This run uses the ASAP7 PDK with modified .lib files. The gates' delay, capacitance and power values were changed, so the results differ from those of the original ASAP7. The other PDK files (.lef, .gds, wire RC) are unchanged.

**config.mk**
```make
export PLATFORM = asap7
export DESIGN_NAME = sw_debounce
export DESIGN_NICKNAME = d
export VERILOG_FILES = /design/src/rtl/sw_debounce.sv
export SDC_FILE = /design/constraint.sdc
export NUM_CORES = 1
export LEC_CHECK = 0
export BC_NLDM_LIB_FILES = /design/modified/asap7sc7p5t_AO_RVT_FF_nldm_211120.lib /design/modified/asap7sc7p5t_INVBUF_RVT_FF_nldm_220122.lib /design/modified/asap7sc7p5t_OA_RVT_FF_nldm_211120.lib /design/modified/asap7sc7p5t_SIMPLE_RVT_FF_nldm_211120.lib /design/modified/asap7sc7p5t_SEQ_RVT_FF_nldm_220123.lib
export BUFFER_PORTS_ARGS = -buffer_cell BUFx3_ASAP7_75t_R
export CAP_MARGIN = 20
export CORE_MARGIN = 3
export CORE_UTILIZATION = 53
export CORNER = BC
export CTS_CLUSTER_DIAMETER = 25
export DETAILED_ROUTE_END_ITERATION = 7
export PLACE_DENSITY = 0.86
export SETUP_SLACK_MARGIN = 20.0
export SYNTH_ARGS = -nofsm -noshare
export SYNTH_HDL_FRONTEND = slang
export SYNTH_SLANG_ARGS = --single-unit
```
**constraint.sdc**
```tcl
# times in ps, capacitances in fF
create_clock -name clock -period 190 [get_ports clock]
set_input_delay 28.5 -clock clock [delete_from_list [all_inputs] [get_ports clock]]
set_output_delay 28.5 -clock clock [all_outputs]
set_load 2 [all_outputs]
```
**src/rtl/sw_debounce.sv**
```systemverilog
// Debounces 18 raw board switches: two-flop synchronizer, shared sample-tick
// prescaler and a per-bit stability counter, with registered edge strobes.
module sw_debounce #(
  parameter int unsigned TICK_DIV     = 27000,
  parameter int unsigned STABLE_TICKS = 4
) (
  input  logic        clock,
  input  logic        nRst,
  input  logic [17:0] swIn,
  output logic [17:0] swOut,
  output logic [17:0] risePulse,
  output logic [17:0] fallPulse,
  output logic        anyChange
);

  localparam int unsigned NBITS = 18;
  localparam int unsigned CNT_W = (TICK_DIV > 1) ? $clog2(TICK_DIV) : 1;
  localparam logic [CNT_W-1:0] TICK_LAST = CNT_W'(TICK_DIV - 1);
  localparam logic [2:0]       STAB_LAST = 3'(STABLE_TICKS - 1);

  logic [NBITS-1:0] sync1_q, sync2_q;
  logic [CNT_W-1:0] tick_cnt_q, tick_cnt_d;
  logic             tick;
  logic [2:0]       stab_q [NBITS];
  logic [2:0]       stab_d [NBITS];
  logic [NBITS-1:0] sw_out_q, sw_out_d;
  logic [NBITS-1:0] rise_q, rise_d;
  logic [NBITS-1:0] fall_q, fall_d;
  logic             any_q, any_d;

  // With TICK_DIV = 1 the counter sits at 0 == TICK_LAST, so tick is constant high.
  assign tick       = (tick_cnt_q == TICK_LAST);
  assign tick_cnt_d = tick ? '0 : tick_cnt_q + CNT_W'(1);

  always_comb begin
    // NOTE: every combinational output gets a default first so no path leaves it
    // unassigned; otherwise synthesis infers a latch.
    stab_d   = stab_q;
    sw_out_d = sw_out_q;
    rise_d   = '0;
    fall_d   = '0;
    for (int i = 0; i < NBITS; i++) begin
      // Agreement clears progress even on a tick, so any bounce restarts the count.
      if (sync2_q[i] == sw_out_q[i]) begin
        stab_d[i] = '0;
      end else if (tick) begin
        if (stab_q[i] >= STAB_LAST) begin
          sw_out_d[i] = sync2_q[i];
          stab_d[i]   = '0;
          rise_d[i]   = sync2_q[i];
          fall_d[i]   = ~sync2_q[i];
        end else begin
          stab_d[i] = stab_q[i] + 3'd1;
        end
      end
    end
    any_d = |{rise_d, fall_d};
  end

  // NOTE: sequential state uses non-blocking assignments so every flop samples
  // the pre-edge values regardless of statement order.
  always_ff @(posedge clock or negedge nRst) begin
    if (!nRst) begin
      sync1_q    <= '0;
      sync2_q    <= '0;
      tick_cnt_q <= '0;
      // NOTE: the stability counters are a tiny flop array, not RAM, so resetting
      // them is cheap and required to drop partial progress on reset.
      stab_q     <= '{default: '0};
      sw_out_q   <= '0;
      rise_q     <= '0;
      fall_q     <= '0;
      any_q      <= 1'b0;
    end else begin
      sync1_q    <= swIn;
      sync2_q    <= sync1_q;
      tick_cnt_q <= tick_cnt_d;
      stab_q     <= stab_d;
      sw_out_q   <= sw_out_d;
      rise_q     <= rise_d;
      fall_q     <= fall_d;
      any_q      <= any_d;
    end
  end

  assign swOut     = sw_out_q;
  assign risePulse = rise_q;
  assign fallPulse = fall_q;
  assign anyChange = any_q;

endmodule

```
**asap7_excerpts/config.mk**
```make
# Excerpt of asap7/config.mk
# A value set with ?= is a default, which the design's own settings replace.
export DONT_USE_CELLS          = *x1p*_ASAP7* *xp*_ASAP7*
export DONT_USE_CELLS          += SDF* ICG*
export IO_PLACER_H             ?= M4
export IO_PLACER_V             ?= M5
export PLACE_DENSITY ?= 0.60
export MIN_ROUTING_LAYER       ?= M2
export MIN_CLK_ROUTING_LAYER   ?= M4
export MAX_ROUTING_LAYER       ?= M7
```
**asap7_excerpts/tech.lef**
```lef
# Excerpt of asap7/lef/asap7_tech_1x_201209.lef
LAYER M2
  TYPE ROUTING ;
  DIRECTION HORIZONTAL ;
  WIDTH 0.018 ;
  PITCH 0.045 0.036 ;
END M2
LAYER M3
  TYPE ROUTING ;
  DIRECTION VERTICAL ;
  PITCH 0.036 ;
  WIDTH 0.018 ;
END M3
LAYER M4
  TYPE ROUTING ;
  DIRECTION HORIZONTAL ;
  PITCH 0.048 ;
  WIDTH 0.024 ;
END M4
LAYER M5
  TYPE ROUTING ;
  DIRECTION VERTICAL ;
  PITCH 0.048 ;
  WIDTH 0.024 ;
END M5
LAYER M6
  TYPE ROUTING ;
  DIRECTION HORIZONTAL ;
  PITCH 0.064 ;
  WIDTH 0.032 ;
END M6
LAYER M7
  TYPE ROUTING ;
  DIRECTION VERTICAL ;
  PITCH 0.064 ;
  WIDTH 0.032 ;
  TYPE ROUTING ;
  DIRECTION VERTICAL ;
END M7
# Excerpt of asap7/lef/asap7sc7p5t_28_R_1x_220121a.lef
SITE asap7sc7p5t
  CLASS CORE ;
  SIZE 0.054 BY 0.270 ;
END asap7sc7p5t
```
**asap7_excerpts/setRC.tcl**
```tcl
# Excerpt of asap7/setRC.tcl
# kohm/um and fF/um, for estimates until the routed wires are extracted.
set_layer_rc -layer M2 -resistance 4.62311E-02 -capacitance 1.84542E-01
set_layer_rc -layer M3 -resistance 3.63251E-02 -capacitance 1.53955E-01
set_layer_rc -layer M4 -resistance 2.03083E-02 -capacitance 1.89434E-01
set_layer_rc -layer M5 -resistance 1.93005E-02 -capacitance 1.71593E-01
set_layer_rc -layer M6 -resistance 1.18619E-02 -capacitance 1.76146E-01
set_layer_rc -layer M7 -resistance 1.25311E-02 -capacitance 1.47030E-01
set_wire_rc -signal -resistance 3.23151E-02 -capacitance 1.73323E-01
set_wire_rc -clock -resistance 5.13971E-02 -capacitance 1.44549E-01
```
**asap7_excerpts/modified/cells.lib**
```liberty
/* Modified .lib (not the original ASAP7 values) */
/* An excerpt, not the whole library; the values are the modified ones that the flow read. Cells:
   for some kinds of gate, the type with the most instances after synthesis of the first run. Some
   cells of the worst setup path after layout of the first run are included. Delay tables are given
   for some arcs of that path, cut to the rows and columns near its slews and loads. The other
   tables are samples, cut to their first index points. Units and nominal conditions, the same in
   each file, are given once. Other cells, attributes and tables are omitted. */
/* /design/modified/asap7sc7p5t_AO_RVT_FF_nldm_211120.lib (modified) */
library (asap7sc7p5t_AO_RVT_FF_nldm_211120) {
  delay_model : table_lookup;
  capacitive_load_unit (1,ff);
  leakage_power_unit : "1pW";
  time_unit : "1ps";
  voltage_unit : "1V";
  nom_voltage : 0.77;
  lu_table_template (delay_template_7x7_x1) {
    variable_1 : input_net_transition;
    variable_2 : total_output_net_capacitance;
  }
  cell (AO21x1_ASAP7_75t_R) {
    area : 0.08748;
    leakage_power () {
      value : 100.058;
    }
    pin (Y) {
      direction : output;
      function : "(A1 * A2) + (B)";
      max_capacitance : 46.08;
      timing () {
        related_pin : "A1";
        timing_sense : positive_unate;
        timing_type : combinational;
        cell_rise (delay_template_7x7_x1) {
          index_1 ("5, 10, 20");
          index_2 ("0.72, 1.44");
          values ( \
            "13.7822, 16.3247", \
            "14.7635, 17.3102", \
            "16.3883, 18.9815" \
          );
        }
      }
    }
    pin (A1) {
      direction : input;
      capacitance : 0.508407;
      rise_capacitance : 0.508407;
      fall_capacitance : 0.50151;
    }
    pin (A2) {
      direction : input;
      capacitance : 0.520022;
      rise_capacitance : 0.520022;
      fall_capacitance : 0.519881;
    }
    pin (B) {
      direction : input;
      capacitance : 0.52026;
      rise_capacitance : 0.513991;
      fall_capacitance : 0.52026;
    }
  }
}
/* /design/modified/asap7sc7p5t_INVBUF_RVT_FF_nldm_220122.lib (modified) */
library (asap7sc7p5t_INVBUF_RVT_FF_nldm_211120) {
  lu_table_template (delay_template_7x7_x1) {
    variable_1 : input_net_transition;
    variable_2 : total_output_net_capacitance;
  }
  power_lut_template (power_template_7x7_x1) {
    variable_1 : input_transition_time;
    variable_2 : total_output_net_capacitance;
  }
  cell (BUFx2_ASAP7_75t_R) {
    area : 0.0729;
    leakage_power () {
      value : 56.5361;
    }
    pin (Y) {
      direction : output;
      function : "A";
      max_capacitance : 92.16;
    }
    pin (A) {
      direction : input;
      capacitance : 0.565501;
      rise_capacitance : 0.565501;
      fall_capacitance : 0.565172;
    }
  }
  cell (BUFx6f_ASAP7_75t_R) {
    area : 0.1458;
    pin (Y) {
      direction : output;
      function : "A";
      max_capacitance : 184.32;
      timing () {
        related_pin : "A";
        timing_sense : positive_unate;
        timing_type : combinational;
        cell_fall (delay_template_7x7_x1) {
          index_1 ("10, 20, 40");
          index_2 ("2.88, 5.76, 11.52");
          values ( \
            "10.6921, 11.9873, 14.196", \
            "13.1525, 14.4678, 16.636", \
            "16.6838, 18.072, 20.3408" \
          );
        }
      }
    }
    pin (A) {
      direction : input;
      capacitance : 1.3065;
      rise_capacitance : 1.3065;
      fall_capacitance : 1.30303;
    }
  }
  cell (INVx1_ASAP7_75t_R) {
    area : 0.04374;
    leakage_power () {
      value : 27.7238;
    }
    pin (Y) {
      direction : output;
      function : "!A";
      max_capacitance : 46.08;
      timing () {
        related_pin : "A";
        timing_sense : negative_unate;
        timing_type : combinational;
        cell_rise (delay_template_7x7_x1) {
          index_1 ("5, 10");
          index_2 ("0.72, 1.44");
          values ( \
            "6.12619, 8.45559", \
            "7.86955, 10.4392" \
          );
        }
      }
      internal_power () {
        related_pin : "A";
        rise_power (power_template_7x7_x1) {
          index_1 ("5, 10, 20");
          index_2 ("0.72, 1.44, 2.88");
          values ( \
            "0.190459, 0.196155, 0.200829", \
            "0.183379, 0.186808, 0.190277", \
            "0.185852, 0.187192, 0.188309" \
          );
        }
      }
    }
    pin (A) {
      direction : input;
      capacitance : 0.55381;
      rise_capacitance : 0.553779;
      fall_capacitance : 0.55381;
    }
  }
}
/* /design/modified/asap7sc7p5t_OA_RVT_FF_nldm_211120.lib (modified) */
library (asap7sc7p5t_OA_RVT_FF_nldm_211120) {
  lu_table_template (delay_template_7x7_x1) {
    variable_1 : input_net_transition;
    variable_2 : total_output_net_capacitance;
  }
  cell (OA211x2_ASAP7_75t_R) {
    area : 0.11664;
    leakage_power () {
      value : 147.226;
    }
    pin (Y) {
      direction : output;
      function : "(A1 * B * C) + (A2 * B * C)";
      max_capacitance : 92.16;
      timing () {
        related_pin : "A1";
        timing_sense : positive_unate;
        timing_type : combinational;
        cell_rise (delay_template_7x7_x1) {
          index_1 ("5, 10");
          index_2 ("1.44, 2.88, 5.76");
          values ( \
            "24.0052, 27.5819, 33.4894", \
            "25.7656, 29.2237, 35.1596" \
          );
        }
      }
    }
    pin (A1) {
      direction : input;
      capacitance : 0.454579;
      rise_capacitance : 0.450777;
      fall_capacitance : 0.454579;
    }
    pin (A2) {
      direction : input;
      capacitance : 0.479152;
      rise_capacitance : 0.478856;
      fall_capacitance : 0.479152;
    }
    pin (B) {
      direction : input;
      capacitance : 0.367094;
      rise_capacitance : 0.367094;
      fall_capacitance : 0.361444;
    }
    pin (C) {
      direction : input;
      capacitance : 0.375699;
      rise_capacitance : 0.375699;
      fall_capacitance : 0.368879;
    }
  }
}
/* /design/modified/asap7sc7p5t_SIMPLE_RVT_FF_nldm_211120.lib (modified) */
library (asap7sc7p5t_SIMPLE_RVT_FF_nldm_250407) {
  lu_table_template (delay_template_7x7) {
    variable_1 : input_net_transition;
    variable_2 : total_output_net_capacitance;
  }
  power_lut_template (power_template_7x7) {
    variable_1 : input_transition_time;
    variable_2 : total_output_net_capacitance;
  }
  cell (AND3x1_ASAP7_75t_R) {
    area : 0.08748;
    cell_leakage_power : 52.2307;
    leakage_power () {
      value : 52.2307;
    }
    pin (Y) {
      direction : output;
      function : "(A * B * C)";
      max_capacitance : 46.08;
      timing () {
        related_pin : "A";
        timing_sense : positive_unate;
        timing_type : combinational;
        cell_rise (delay_template_7x7) {
          index_1 ("5, 10, 20");
          index_2 ("0.72, 1.44");
          values ( \
            "13.3086, 15.4715", \
            "14.3695, 16.5205", \
            "16.4727, 18.6349" \
          );
        }
      }
      internal_power () {
        related_pin : "C";
        rise_power (power_template_7x7) {
          index_1 ("5, 10, 20");
          index_2 ("0.72, 1.44");
          values ( \
            "0.467141, 0.479827", \
            "0.453367, 0.465916", \
            "0.440587, 0.448796" \
          );
        }
      }
    }
    pin (A) {
      direction : input;
      capacitance : 0.672922;
      rise_capacitance : 0.671995;
      fall_capacitance : 0.672922;
    }
    pin (B) {
      direction : input;
      capacitance : 0.63082;
      rise_capacitance : 0.63082;
      fall_capacitance : 0.619314;
    }
    pin (C) {
      direction : input;
      capacitance : 0.66478;
      rise_capacitance : 0.66478;
      fall_capacitance : 0.652482;
    }
  }
  cell (NAND2x1_ASAP7_75t_R) {
    area : 0.08748;
    cell_leakage_power : 64.9903;
    leakage_power () {
      value : 64.9903;
    }
    pin (Y) {
      direction : output;
      function : "(!A) + (!B)";
      max_capacitance : 46.08;
      timing () {
        related_pin : "A";
        timing_sense : negative_unate;
        timing_type : combinational;
        cell_rise (delay_template_7x7) {
          index_1 ("5, 10, 20");
          index_2 ("0.72, 1.44, 2.88");
          values ( \
            "7.83249, 9.85477, 13.7858", \
            "9.48792, 11.5223, 15.4801", \
            "12.4172, 14.8378, 18.9516" \
          );
        }
      }
    }
    pin (A) {
      direction : input;
      capacitance : 0.971082;
      rise_capacitance : 0.971082;
      fall_capacitance : 0.940779;
    }
    pin (B) {
      direction : input;
      capacitance : 0.972495;
      rise_capacitance : 0.971046;
      fall_capacitance : 0.972495;
    }
  }
  cell (NOR2x1_ASAP7_75t_R) {
    area : 0.08748;
    cell_leakage_power : 46.7904;
    leakage_power () {
      value : 46.7904;
    }
    pin (Y) {
      direction : output;
      function : "(!A * !B)";
      max_capacitance : 46.08;
      timing () {
        related_pin : "A";
        timing_sense : negative_unate;
        timing_type : combinational;
        cell_rise (delay_template_7x7) {
          index_1 ("5, 10");
          index_2 ("0.72, 1.44");
          values ( \
            "7.48223, 9.5654", \
            "8.8262, 10.9759" \
          );
        }
      }
    }
    pin (A) {
      direction : input;
      capacitance : 1.08944;
      rise_capacitance : 1.05275;
      fall_capacitance : 1.08944;
    }
    pin (B) {
      direction : input;
      capacitance : 1.10419;
      rise_capacitance : 1.10419;
      fall_capacitance : 1.10223;
    }
  }
  cell (OR3x1_ASAP7_75t_R) {
    area : 0.08748;
    pin (Y) {
      direction : output;
      function : "(A) + (B) + (C)";
      max_capacitance : 46.08;
      timing () {
        related_pin : "A";
        timing_sense : positive_unate;
        timing_type : combinational;
        cell_fall (delay_template_7x7) {
          index_1 ("5, 10, 20");
          index_2 ("1.44, 2.88");
          values ( \
            "21.7973, 26.3056", \
            "23.0925, 27.6077", \
            "26.1096, 30.625" \
          );
        }
      }
      timing () {
        related_pin : "C";
        timing_sense : positive_unate;
        timing_type : combinational;
        cell_fall (delay_template_7x7) {
          index_1 ("20, 40");
          index_2 ("0.72, 1.44");
          values ( \
            "23.6753, 26.3829", \
            "26.3795, 29.1764" \
          );
        }
      }
    }
    pin (A) {
      direction : input;
      capacitance : 0.509882;
      rise_capacitance : 0.509882;
      fall_capacitance : 0.508924;
    }
    pin (B) {
      direction : input;
      capacitance : 0.478286;
      rise_capacitance : 0.469139;
      fall_capacitance : 0.478286;
    }
    pin (C) {
      direction : input;
      capacitance : 0.504089;
      rise_capacitance : 0.493867;
      fall_capacitance : 0.504089;
    }
  }
  cell (OR4x1_ASAP7_75t_R) {
    area : 0.10206;
    cell_leakage_power : 96.289;
    leakage_power () {
      value : 96.289;
    }
    pin (Y) {
      direction : output;
      function : "(A) + (B) + (C) + (D)";
      max_capacitance : 46.08;
      timing () {
        related_pin : "D";
        timing_sense : positive_unate;
        timing_type : combinational;
        cell_fall (delay_template_7x7) {
          index_1 ("5, 10, 20");
          index_2 ("1.44, 2.88, 5.76, 11.52");
          values ( \
            "30.0564, 35.0458, 43.4448, 58.4098", \
            "30.8969, 35.881, 44.2793, 59.2436", \
            "32.5018, 37.4857, 45.8687, 60.8498" \
          );
        }
      }
    }
    pin (A) {
      direction : input;
      capacitance : 0.512405;
      rise_capacitance : 0.512405;
      fall_capacitance : 0.511196;
    }
    pin (B) {
      direction : input;
      capacitance : 0.478643;
      rise_capacitance : 0.469672;
      fall_capacitance : 0.478643;
    }
    pin (C) {
      direction : input;
      capacitance : 0.477621;
      rise_capacitance : 0.467739;
      fall_capacitance : 0.477621;
    }
    pin (D) {
      direction : input;
      capacitance : 0.491746;
      rise_capacitance : 0.481003;
      fall_capacitance : 0.491746;
    }
  }
  cell (TIEHIx1_ASAP7_75t_R) {
    area : 0.04374;
    cell_leakage_power : 0.994573;
    leakage_power () {
      value : 0.994573;
    }
    pin (H) {
      direction : output;
      function : "1";
    }
  }
  cell (XOR2x2_ASAP7_75t_R) {
    area : 0.16038;
    cell_leakage_power : 118.29;
    leakage_power () {
      value : 118.29;
    }
    pin (Y) {
      direction : output;
      function : "(A * !B) + (!A * B)";
      max_capacitance : 92.16;
      timing () {
        related_pin : "A";
        timing_sense : non_unate;
        timing_type : combinational;
        cell_rise (delay_template_7x7) {
          index_1 ("5, 10, 20");
          index_2 ("1.44, 2.88");
          values ( \
            "19.2461, 21.4001", \
            "20.4687, 22.6261", \
            "22.5949, 24.7541" \
          );
        }
      }
    }
    pin (A) {
      direction : input;
      capacitance : 1.0257;
      rise_capacitance : 0.946281;
      fall_capacitance : 1.0257;
    }
    pin (B) {
      direction : input;
      capacitance : 1.11419;
      rise_capacitance : 1.11419;
      fall_capacitance : 1.10746;
    }
  }
}
/* /design/modified/asap7sc7p5t_SEQ_RVT_FF_nldm_220123.lib (modified) */
library (asap7sc7p5t_SEQ_RVT_FF_nldm_220123) {
  lu_table_template (delay_template_7x7) {
    variable_1 : input_net_transition;
    variable_2 : total_output_net_capacitance;
  }
  power_lut_template (passive_power_template_7x1) {
    variable_1 : input_transition_time;
  }
  cell (DFFASRHQNx1_ASAP7_75t_R) {
    area : 0.37908;
    leakage_power () {
      value : 184.951;
    }
    pin (QN) {
      direction : output;
      function : "IQN";
      max_capacitance : 46.08;
      timing () {
        related_pin : "CLK";
        timing_sense : non_unate;
        timing_type : rising_edge;
        cell_fall (delay_template_7x7) {
          index_1 ("5, 10");
          index_2 ("1.44, 2.88");
          values ( \
            "31.5437, 36.4701", \
            "32.7428, 37.6697" \
          );
        }
      }
    }
    pin (CLK) {
      direction : input;
      capacitance : 0.543404;
      rise_capacitance : 0.543404;
      fall_capacitance : 0.543195;
      internal_power () {
        when : "(!D * !RESETN * !SETN * !QN)";
        rise_power (passive_power_template_7x1) {
          index_1 ("5, 10");
          values ( \
            "0.351225, 0.346143" \
          );
        }
      }
    }
    pin (D) {
      direction : input;
      capacitance : 0.673303;
      rise_capacitance : 0.673303;
      fall_capacitance : 0.670152;
    }
    pin (RESETN) {
      direction : input;
      capacitance : 0.867142;
      rise_capacitance : 0.867142;
      fall_capacitance : 0.864327;
    }
    pin (SETN) {
      direction : input;
      capacitance : 1.25762;
      rise_capacitance : 1.25508;
      fall_capacitance : 1.25762;
    }
    ff (IQN,IQNN) {
      clear : "!SETN";
      clocked_on : "CLK";
      next_state : "!D";
      preset : "!RESETN";
    }
  }
}
```
Results with the modified .lib:
# ---- Word-level counts from Yosys, hierarchy flattened
# Index checks and enable logic that the tools add are counted.
dict set report word_totals {
  regBits 160
  word_cells 334
}
dict set report classes {
  addsub 19
  magnitude_cmp 18
  eq_ne 19
  muxes 163
  bitwise 36
  n_reduce_logical 37
}
# op n
set ops {}
lappend ops {{2-to-1 mux 3 bit} 54}
lappend ops {{2-to-1 mux 1 bit} 108}
lappend ops {{adder 3 x 1 -> 3 bit (second input constant)} 18}
lappend ops {{greater-or-equal comparator 3 x 2 -> 1 bit (second input constant)} 18}
lappend ops {{AND reduction 3 bit} 18}
lappend ops {{inverter 1 bit} 36}
lappend ops {{nonzero test 2 bit} 18}
lappend ops {{OR reduction 36 bit} 1}
lappend ops {{== test 1 bit} 18}
lappend ops {{adder 15 x 1 -> 15 bit (second input constant)} 1}
lappend ops {{== test 15 bit (second input constant)} 1}
lappend ops {{2-to-1 mux 15 bit} 1}

# ---- Depth between registers and ports, before layout
# Gate-level depths: netlist of the first run.
dict set report logic_depth {
  ltp_word 5
  ltp_mapped 7
  mapped_depth_nobuf 5
}

# ---- Worst setup path after synthesis of the first run
# Ideal clock, no wire load.
dict set report synth_timing {
  kind {register -> register}
  startpoint {register tick_cnt_q[0]}
  endpoint {register tick_cnt_q[13]}
  setup_ps 11.4
  t_arrival_ps 199.2
  path_slack_ps -20.7
  stages_incl_launch_ff 6
  synth_period_minus_slack_ps 210.7
  path_cell_list {DFFASRHQNx1 -> OR5x1 -> OR4x2 -> OR5x1 -> OAI21x1 -> AND3x2}
}
dict set report synth_between {
  elab_chain_len 2
  word_cells_on_any_way 3
}
# element line_no
set synth_lines {}
lappend synth_lines {{from (decl)} 22} ;# logic [CNT_W-1:0] tick_cnt_q, tick_cnt_d;
lappend synth_lines {{from (signal assigned)} 77} ;# tick_cnt_q <= tick_cnt_d;
lappend synth_lines {{adder 15 x 1 -> 15 bit or == test 15 bit (tied branches)} {33, 32}}
lappend synth_lines {{2-to-1 mux 15 bit (*)} 33} ;# assign tick_cnt_d = tick ? '0 : tick_cnt_q + CNT_W'(1);
lappend synth_lines {{net tick_cnt_d[13]} 22}
# The timed path passes the listed nets; every way through them passes the cells marked *.
# A chain may end at the register's enable or synchronous reset.

# ---- Worst setup path after layout of the first run
dict set report layout_timing {
  startpoint {register tick_cnt_q[1]}
  endpoint {register fall_q[4] (netlist: fallPulse[4])}
}
dict set report layout_between {
  elab_chain_len 3
}
# element line_no
set layout_lines {}
lappend layout_lines {{== test 15 bit} 32} ;# assign tick = (tick_cnt_q == TICK_LAST);
lappend layout_lines {{2-to-1 mux 1 bit} 46} ;# end else if (tick) begin
lappend layout_lines {{2-to-1 mux 1 bit} 44} ;# if (sync2_q[i] == sw_out_q[i]) begin
lappend layout_lines {{net fall_d[4]} 28} ;# logic [NBITS-1:0] fall_q, fall_d;
lappend layout_lines {{to (signal assigned)} 81} ;# fall_q <= fall_d;
lappend layout_lines {{to (decl)} 28}
# The timed path passes the listed nets, and every way through them passes these cells.

# ---- Cells and area after synthesis of the first run, for the excerpt's cell types
# cell n total_area_um2
set synth_cell_usage {}
lappend synth_cell_usage {DFFASRHQNx1 142 53.829}
lappend synth_cell_usage {INVx1 113 4.943}
lappend synth_cell_usage {AND3x1 55 4.811}
lappend synth_cell_usage {XOR2x2 28 4.491}
lappend synth_cell_usage {NAND2x1 22 1.925}
lappend synth_cell_usage {NOR2x1 15 1.312}
lappend synth_cell_usage {OR4x1 14 1.429}
lappend synth_cell_usage {OR3x1 14 1.225}
lappend synth_cell_usage {BUFx2 14 1.021}
lappend synth_cell_usage {OA211x2 10 1.166}
lappend synth_cell_usage {AO21x1 9 0.787}
lappend synth_cell_usage {TIEHIx1 1 0.044}
lappend synth_cell_usage {{other types (17)} 115 13.005}
lappend synth_cell_usage {{all cells} 552 89.988}

# ---- Worst setup path after layout of the first run, arc by arc
# Loads are pin plus wire capacitance. Wire resistance can move a delay away from a plain table lookup.
dict set report layout_path_start {
  kind {register -> register}
  launch_clock_arrival_ps 48.5
}
# cell arc edge_in_out wire_delay_in_ps in_slew_ps fanout load_fF cell_delay_ps
set layout_arcs {}
lappend layout_arcs {DFFASRHQNx1 {CLK -> QN} {rise -> fall} 0.0 9.6 3 1.94 34.3}
lappend layout_arcs {OR3x4 {B -> Y} {fall -> fall} 0.1 17.4 3 2.99 38.6}
lappend layout_arcs {OR3x1 {A -> Y} {fall -> fall} 0.4 14.9 2 2.86 28.8}
lappend layout_arcs {BUFx6f {A -> Y} {fall -> fall} 0.4 20.7 8 6.48 14.5}
lappend layout_arcs {OR4x1 {D -> Y} {fall -> fall} 0.3 8.0 4 3.51 37.2}
lappend layout_arcs {OR3x1 {C -> Y} {fall -> fall} 0.2 26.4 1 0.74 24.6}
lappend layout_arcs {INVx1 {A -> Y} {fall -> rise} 0.1 9.4 1 1.02 8.7}
dict set report layout_path_end {
  t_arrival_ps 236.9
  required_time_ps 225.7
  path_slack_ps -11.2
}

Results with the modified .lib:
==> results_dict.tcl, run 1 <==
set metrics [dict create \
    status "finished, violations left" \
    violations "negative setup slack" \
    synthDistinctLibCells 29 \
    syn_area_um2 89.99 \
    multi_input_area_um2 31.43 \
    clk_pin_slew_worst_paths_ps 10 \
    setup_slack_ps -11.18 \
    layout-drive-gt1-share 0.3805 \
    ys_ff_latch 142 \
    grt_pass1_wl_mm 3.011 \
    grt_max_degree 51 \
    fin_crit_ps 201.2 \
    cap_violations 0 \
    clock_sinks 142 \
    synth_common_cells "DFFASRHQNx1 (142), INVx1 (113), AND3x1 (55), XOR2x2 (28), AND2x2 (24)" \
    yosysTopAreaCell "DFFASRHQNx1" \
    drtIter0Drc 156 \
    start_util 0.5472 \
    place.gp.congestion 0.5629 \
    worstPathMaxFanout 8 \
    fmax_mhz 4971 \
    ant_nets 0 \
    fp-row-count 47 \
    die_w_um 19.03 \
    maxSlewHeadroom 0.5919 \
    synth_cells 552 \
    cts_root_buf "BUFx4" \
    h-tree-depth 4 \
    hpwlAfterDp_mm 1.412 \
    route.detailed.drc 0 \
    n_fill_cell 611 \
    async_flop_share 1.000 \
    max_stage_delay_ps 39 \
    hold_viol_final 0 \
    antennaDiodeCount 0 \
    finalWirelength_mm 2.107 \
    wl_per_cell_um 2.068 \
    end_kind "flop" \
    via_count 6663 \
    cp_common_cell "OR3x1" \
    coreArea_um2 164.5 \
    cts_inserted_buffers 17 \
    p_leak_nw 56.91 \
    synth_area_leaders "DFFASRHQNx1 (60%), INVx1 (5.5%), AND3x1 (5.3%)" \
    yosysSeqAreaShare 0.5982 \
    tightest_slew_ps 130.6 \
    fin_skew_ps 3.561 \
    crit_required_ps 226 \
    gr-usage-all-layers 0.06418 \
    clk_path_buf_depth 2 \
    io_buffers 74 \
    drt-vias-per-instance 6.539 \
    critical_path.cell_chain "OR3x4 > OR3x1 > BUFx6f > OR4x1 > OR3x1 > INVx1" \
    ys_warn_count 1 \
    rr_worst_depth 6 \
    die-height_um 19.03 \
    cpLargestDelayFamily "simple AND/OR/NAND/NOR gates" \
    synth.most_common_cell "DFFASRHQNx1" \
    rsz0062_at_grt "yes" \
    layout.area.seq_um2 53.83 \
    utilization 0.7475 \
    syn2layout_area_growth_pct 36.62 \
    drt_first_pass_iters 6 \
    path_class "flop to flop" \
    finalSetupViolCount 28 \
    irDropWorstVdd_mv 6.855 \
    period_share 1.059 \
    ys.flop_type "DFFASRHQNx1" \
    tritoncts "built" \
    slew_violations 0 \
    overflow 0 \
    start_kind "flop" \
    hold_class "input pin to async pin" \
    r2r_setup_slack_ps -11 \
    syn_avg_cell_area_um2 0.1630 \
    path_buf_inv 2 \
    path_depth 6 \
    cp_slowest_cell "OR3x4" \
    arrival_ps 237 \
    final_nets 933 \
    r2r_start "tick_cnt_q[1]" \
    clk_latency_ps 49 \
    power_mw 1.966 \
    grt_pass1_vias 6169 \
    boundaryPins 75 \
    power_density_mw_per_mm2 15990 \
    dieArea_um2 362.1 \
    crit_start "tick_cnt_q[1]" \
    netlist.area_leader.share 0.5982 \
]
-- per-stage QoR --
step                      instance area, µm²  std cells  setup WS, ps  setup TNS, ps  hold slack (ps)
after detailed placement               109.8        905        -4.398         -13.83            25.83
final                                  122.9       1019        -11.18         -91.93            1.569
after floorplan                        96.39        693        -11.32         -140.4            15.32
after CTS                              119.2        997        -5.954         -36.15            4.612
after global routing                   122.9       1019        -13.29         -204.1            3.359
after global placement                 109.8        905        -1.538         -1.538            25.73
-- cells by family after synthesis --
kind of cell / Yosys count / synth area share
AOI/OAI and AO/OA: 50 / 0.06141
buffers and inverters: 128 / 0.06724
DFF: 142 / 0.5982
other: 1 / 0.0004861
xor gates and xnor gates: 42 / 0.07485
and+or+nand+nor: 189 / 0.1978
-- what timing repair did --
action,in CTS,in global routing
endpoints found under the hold margin,29,0
hold buffers,55,0
cloned,2,4
pin swaps,13,61
gates resized for setup,2,32
setup buffers,4,18
setup endpoints to repair,68,78
-- metal layers --
layer	vias to the layer above	wire length, µm	track usage
M1	2381	-	-
M2	3637	619	0.1246
M3	574	1167	0.1433
M4	71	259	0.02438
M5	0	61	0.01763
M6	0	0	0
M7	-	0	0
-- cell usage in the layout, fill, tap and decap left out, types with 6 or more instances in the layout --
master,count
AND2x2,22
AND3x1,55
AND4x1,21
AND5x1,7
AO21x1,9
AOI21x1,8
BUFx10,16
BUFx2,55
BUFx3,141
BUFx6f,15
DFFASRHQNx1,142
INVx1,115
NAND2x1,14
NAND2x2,8
NOR2x1,15
OA211x2,10
OA21x2,9
OAI21x1,10
OR3x1,13
OR4x1,14
OR5x1,6
TIEHIx1,142
XNOR2x2,14
XOR2x2,28
-- state kept, by name (all words and copies together) (netlist names) --
signal,count
tick_cnt_q,15
sync2_q,18
anyChange,1
risePulse,18
fallPulse,18
sync1_q,18
swOut,18
stab_q,36
-- worst paths after layout --
kind / endpoint
setup / recovery: fallPulse[4]
hold / removal: tick_cnt_q[8]
setup reg to reg: fallPulse[4]
hold reg to reg: sync2_q[0]
max in group asynchronous: fallPulse[3]
min in group clock: sync1_q[11]
-- worst register-to-register path, stage by stage, from the launching register on --
cell and delay [ps]:
DFFASRHQNx1 34, OR3x4 39, OR3x1 29, BUFx6f 15
OR4x1 38, OR3x1 25, INVx1 9
-- power by group --
group | switching, mW | total, mW | internal, mW
sequential | 0.0109 | 0.749 | 0.738
combinational | 0.0749 | 0.128 | 0.0535
clock | 0.476 | 1.09 | 0.613
total | 0.561 | 1.97 | 1.40
-- layout make-up --
cell class | count | share of cell area
Tie cell | 142 | 0.05052
Clock buffer | 17 | 0.02740
Multi-Input combinational cell | 284 | 0.2557
Sequential cell | 142 | 0.4379
Inverter | 113 | 0.04020
Tap cell | 94 | 0.02230
Timing Repair Buffer | 213 | 0.1550
Clock inverter | 14 | 0.01103
(Power assumes the default switching activity.)
==> run 2: changes to the inputs <==
--- a/config.mk
+++ b/config.mk
@@ -7,7 +7,7 @@
 export LEC_CHECK = 0
 export BC_NLDM_LIB_FILES = /design/modified/asap7sc7p5t_AO_RVT_FF_nldm_211120.lib /design/modified/asap7sc7p5t_INVBUF_RVT_FF_nldm_220122.lib /design/modified/asap7sc7p5t_OA_RVT_FF_nldm_211120.lib /design/modified/asap7sc7p5t_SIMPLE_RVT_FF_nldm_211120.lib /design/modified/asap7sc7p5t_SEQ_RVT_FF_nldm_220123.lib
 export BUFFER_PORTS_ARGS = -buffer_cell BUFx3_ASAP7_75t_R
-export CAP_MARGIN = 20
+export CAP_MARGIN = 30
 export CORE_MARGIN = 3
 export CORE_UTILIZATION = 53
 export CORNER = BC
@@ -15,6 +15,7 @@
 export DETAILED_ROUTE_END_ITERATION = 7
 export PLACE_DENSITY = 0.86
 export SETUP_SLACK_MARGIN = 20.0
+export SKIP_LAST_GASP = 1
 export SYNTH_ARGS = -nofsm -noshare
 export SYNTH_HDL_FRONTEND = slang
 export SYNTH_SLANG_ARGS = --single-unit
Results with the modified .lib:
==> results_dict.tcl, run 2 (same netlist as run 1, synthesis figures left out) <==
set metrics [dict create \
    hpwlAfterDp_mm 1.412 \
    fp-row-count 47 \
    grt_pass1_vias 6169 \
    start_kind "flop" \
    die_w_um 19.03 \
    gr-usage-all-layers 0.06418 \
    fin_crit_ps 199.7 \
    hold_class "input pin to async pin" \
    antennaDiodeCount 0 \
    cts_inserted_buffers 17 \
    wl_per_cell_um 2.060 \
    layout-drive-gt1-share 0.3784 \
    p_int_mw 1.405 \
    io_buffers 74 \
    clock_sinks 142 \
    largest_register "stab_q" \
    fin_skew_ps 3.440 \
    status "finished, violations left" \
    route.detailed.drc 0 \
    drt-m2-wl_um 613 \
    maxSlewHeadroom 0.5967 \
    switching_share 0.2853 \
    overflow 0 \
    place.gp.congestion 0.5629 \
    fmax_mhz 5009 \
    clk_latency_ps 49 \
    p_seq_frac 0.381 \
    violations "negative setup slack" \
    start_util 0.5472 \
    final.setup.tns_ps -105.9 \
    die-height_um 19.03 \
    p_clk_frac 0.553 \
    rsz0062_at_grt "yes" \
    drt-vias-per-instance 6.558 \
    arrival_ps 237 \
    clk_pin_slew_worst_paths_ps 10 \
    crit_required_ps 227 \
    power_density_mw_per_mm2 16000 \
    syn2layout_area_growth_pct 36.54 \
    combPwrFrac 0.065 \
    path_class "flop to flop" \
    worstPathMaxFanout 5 \
    m3_length_mm 1.156 \
    power_switching_mw 0.5609 \
    finalWirelength_mm 2.099 \
    finalSetupViolCount 28 \
    irDropWorstVdd_mv 7.152 \
    fin_cells 1019 \
    grt_pass1_wl_mm 3.011 \
    setup_slack_ps -9.660 \
    clk_path_buf_depth 2 \
    via_count 6683 \
    cts_root_buf "BUFx4" \
    tightest_slew_ps 129.0 \
    grt_max_degree 51 \
    power_mw 1.966 \
    drt_first_pass_iters 4 \
    ant_nets 0 \
    period_share 1.051 \
    slew_violations 0 \
    cap_violations 0 \
    p_leak_nw 56.80 \
    coreArea_um2 164.5 \
    dieArea_um2 362.1 \
    hold_viol_final 0 \
    layout_common_cells "DFFASRHQNx1 (142), TIEHIx1 (142), BUFx3 (141), INVx1 (115)" \
    m4_length_um 266 \
    h-tree-depth 4 \
    end_kind "flop" \
    pre_cts_slack_ps -4.398 \
    placedCellCount 905 \
    final_nets 933 \
    drtIter0Drc 205 \
    boundaryPins 75 \
    largest_reg_flops 36 \
    tritoncts "built" \
]
[run 2: cell count changes in the layout (fill, tap and decap cells not counted)]
| cell | before | now |
|---|---|---|
| OR3x1 | 13 | 14 |
| OR3x2 | 1 | 0 |
| NAND2x2 | 8 | 7 |
| NAND2x1 | 14 | 15 |
[run 2: power groups by stage]
stage               combinational, mW  clock, mW  sequential [mW]
floorplan                      0.0511          0            0.761
global placement               0.0955          0            0.762
detailed placement             0.0970          0            0.762
CTS                             0.124       1.09            0.749
global route                    0.135       1.13            0.749
finish                          0.128       1.09            0.749
[run 2: worst max-delay path: stages, from the launching register on]
cell,delay [ps]
DFFASRHQNx1,35
BUFx3,13
OR5x1,33
OR4x2,37
OR5x1,36
OAI21x1,14
AND3x2,18
[run 2: path summary, 6_finish.rpt]
| check | from | endpoint | slack, ps | cells past startpoint |
|---|---|---|---|---|
| worst max-delay path | tick_cnt_q[3] | tick_cnt_q[13] | -10 | 6 |
| worst min-delay path | nRst | tick_cnt_q[8] | 2 | 2 |
| worst max register to register | tick_cnt_q[3] | tick_cnt_q[13] | -10 | 6 |
| worst min register to register | sync1_q[4] | sync2_q[4] | 24 | 1 |
| max in group asynchronous | nRst | fallPulse[3] | 113 | 3 |
| min in group clock | swIn[11] | sync1_q[11] | 6 | 4 |
[run 2: stage by stage]
| stage | hold WS, ps | util | instance area [µm²] |
|---|---|---|---|
| finish | 1.926 | 0.7471 | 122.9 |
| global route | 3.803 | 0.7471 | 122.9 |
| CTS | 4.612 | 0.7249 | 119.2 |
| detailed placement | 25.83 | 0.6678 | 109.8 |
| global placement | 25.73 | 0.6678 | 109.8 |
| floorplan | 15.32 | - | 96.39 |
[run 2: final cells by class]
type                            count  area [µm²]
Clock inverter                     14       1.356
Fill cell                         609       41.60
Multi-Input combinational cell    284       31.36
Tie cell                          142       6.211
Timing Repair Buffer              213       19.06
Clock buffer                       17       3.368
Sequential cell                   142       53.83
Inverter                          113       4.943
Tap cell                           94       2.741
[run 2: layer usage]
metal  global-route usage  share of wire  up-vias
M3                 0.1433           0.55      603
M1                      -              -     2381
M6                      0              0        0
M5                0.01763          0.030        0
M2                 0.1246           0.29     3627
M4                0.02438           0.13       72
M7                      0              0        -
[run 2: timing repair]
action                     in CTS  in global routing
resized for setup               2                 30
hold buffers                   55                  0
pin swaps                      13                 59
gates cloned                    2                  4
setup endpoints to repair      68                 78
setup buffers                   4                 18
hold endpoints to repair       29                  0
==> run 3: changes to the inputs <==
--- a/config.mk
+++ b/config.mk
@@ -6,8 +6,7 @@
 export NUM_CORES = 1
 export LEC_CHECK = 0
 export BC_NLDM_LIB_FILES = /design/modified/asap7sc7p5t_AO_RVT_FF_nldm_211120.lib /design/modified/asap7sc7p5t_INVBUF_RVT_FF_nldm_220122.lib /design/modified/asap7sc7p5t_OA_RVT_FF_nldm_211120.lib /design/modified/asap7sc7p5t_SIMPLE_RVT_FF_nldm_211120.lib /design/modified/asap7sc7p5t_SEQ_RVT_FF_nldm_220123.lib
-export BUFFER_PORTS_ARGS = -buffer_cell BUFx3_ASAP7_75t_R
-export CAP_MARGIN = 30
+export BUFFER_PORTS_ARGS = -buffer_cell BUFx2_ASAP7_75t_R
 export CORE_MARGIN = 3
 export CORE_UTILIZATION = 53
 export CORNER = BC
@@ -16,6 +15,7 @@
 export PLACE_DENSITY = 0.86
 export SETUP_SLACK_MARGIN = 20.0
 export SKIP_LAST_GASP = 1
+export SLEW_MARGIN = 30
 export SYNTH_ARGS = -nofsm -noshare
 export SYNTH_HDL_FRONTEND = slang
 export SYNTH_SLANG_ARGS = --single-unit
Results with the modified .lib:
==> results_dict.tcl, run 3 (same netlist as run 1, synthesis figures left out) <==
set metrics [dict create \
    final.setup.tns_ps -68.32 \
    slew_violations 0 \
    syn2layout_area_growth_pct 33.46 \
    finalSetupViolCount 21 \
    fmax_mhz 5071 \
    wl_per_cell_um 1.903 \
    via_count 6313 \
    hold_class "input pin to flop" \
    crit_required_ps 227 \
    grt_pass1_vias 5968 \
    die-height_um 19.03 \
    utilization 0.7302 \
    tritoncts "built" \
    r2r-end "tick_cnt_q[14]" \
    cts_root_buf "BUFx4" \
    grt_max_degree 51 \
    fp-row-count 47 \
    p_int_mw 1.414 \
    grt_pass1_wl_mm 3.026 \
    drt-vias-per-instance 6.288 \
    clk_pin_slew_worst_paths_ps 12 \
    path_class "flop to flop" \
    r2r_start "tick_cnt_q[0]" \
    final_cell_area_um2 120.1 \
    final_nets 917 \
    whs_path_depth 4 \
    rsz0062_at_grt "yes" \
    irDropWorstVdd_mv 6.919 \
    power_density_mw_per_mm2 16600 \
    clk_path_buf_depth 2 \
    switching_share 0.2905 \
    h-tree-depth 4 \
    rr_worst_depth 6 \
    hold_viol_final 0 \
    coreArea_um2 164.5 \
    violations "negative setup slack" \
    placedCellCount 899 \
    fin_crit_ps 197.2 \
    p_clk_frac 0.563 \
    antennaDiodeCount 0 \
    fin_skew_ps 6.272 \
    drt_first_pass_iters 4 \
    finalWirelength_mm 1.911 \
    clk_latency_ps 51 \
    largest_reg_flops 36 \
    placedInstanceArea_um2 108.2 \
    r2r_setup_slack_ps -7 \
    p_seq_frac 0.375 \
    start_kind "flop" \
    place.gp.congestion 0.5579 \
    hold_ws_ps 3.542 \
    route.detailed.drc 0 \
    gr-usage-all-layers 0.06406 \
    largest_register "stab_q" \
    cap_violations 0 \
    fin_cells 1004 \
    status "finished, violations left" \
    end_kind "flop" \
    combPwrFrac 0.061 \
    ant_nets 0 \
    period_share 1.038 \
    layout-drive-gt1-share 0.3615 \
    setup_slack_ps -7.186 \
    clock_sinks 142 \
    pre_cts_slack_ps -4.914 \
    dieArea_um2 362.1 \
    arrival_ps 234 \
    drtIter0Drc 223 \
    boundaryPins 75 \
    die_w_um 19.03 \
    power_mw 1.993 \
    layout_common_cells "DFFASRHQNx1 (142), TIEHIx1 (142), BUFx2 (131), INVx1 (114), BUFx3 (57)" \
    start_util 0.5472 \
    hpwlAfterDp_mm 1.372 \
    p_leak_nw 52.83 \
    cts_inserted_buffers 17 \
    overflow 0 \
    maxSlewHeadroom 0.7450 \
    power_switching_mw 0.5790 \
    hold_path_end "sync1_q[6]" \
    worstPathMaxFanout 5 \
    tightest_slew_ps 81.59 \
    hp-start "swIn[6]" \
    io_buffers 74 \
]
run 3: critical path, cell delays in order, from the launching register on:
cell,delay [ps]
DFFASRHQNx1,33
BUFx3,12
OR5x1,30
OR4x2,38
OR4x2,37
XOR2x2,20
AND2x2,11
run 3: layout make-up:
cell class	count	area, µm²
flip-flops and latches	142	53.83
fillers	635	44.37
multi-input cells	283	30.68
repair buffers	198	15.94
tie cells	142	6.211
inverters	113	4.943
clock buffers	17	3.368
well taps	94	2.741
clock inverters	15	2.391
run 3: timing repair:
action	CTS	global route
cloned	2	1
setup buffers	12	1
resized for setup	3	4
pin swaps	12	12
hold endpoints to repair	32	5
hold buffers	56	1
endpoints found under the setup margin	75	78
run 3: worst max-delay path by stage:
stage,start,to,slack [ps],depth (start not counted)
2_1_floorplan,tick_cnt_q[0],swOut[6],-11,6
3_3_place_gp,tick_cnt_q[2],fallPulse[4],-2,6
3_5_place_dp,tick_cnt_q[2],fallPulse[4],-5,6
4_1_cts,tick_cnt_q[0],tick_cnt_q[14],-3,6
5_1_grt,tick_cnt_q[1],fallPulse[4],-10,6
6_report,tick_cnt_q[0],tick_cnt_q[14],-7,6
run 3: per-layer routing:
| metal | wire [µm] | vias to the layer above | GRT usage |
|---|---|---|---|
| M1 | - | 2350 | - |
| M2 | 573 | 3437 | 0.1249 |
| M3 | 1047 | 457 | 0.1419 |
| M4 | 233 | 69 | 0.02716 |
| M5 | 57 | 0 | 0.01577 |
| M6 | 0 | 0 | 0 |
| M7 | 0 | - | 0 |
run 3: power groups by stage:
stage          logic [mW]  clock network, mW  registers [mW]
2_1_floorplan      0.0511                  0           0.761
3_3_place_gp       0.0897                  0           0.762
3_5_place_dp       0.0908                  0           0.762
4_1_cts             0.118               1.13           0.749
5_1_grt             0.129               1.16           0.748
6_report            0.122               1.12           0.748
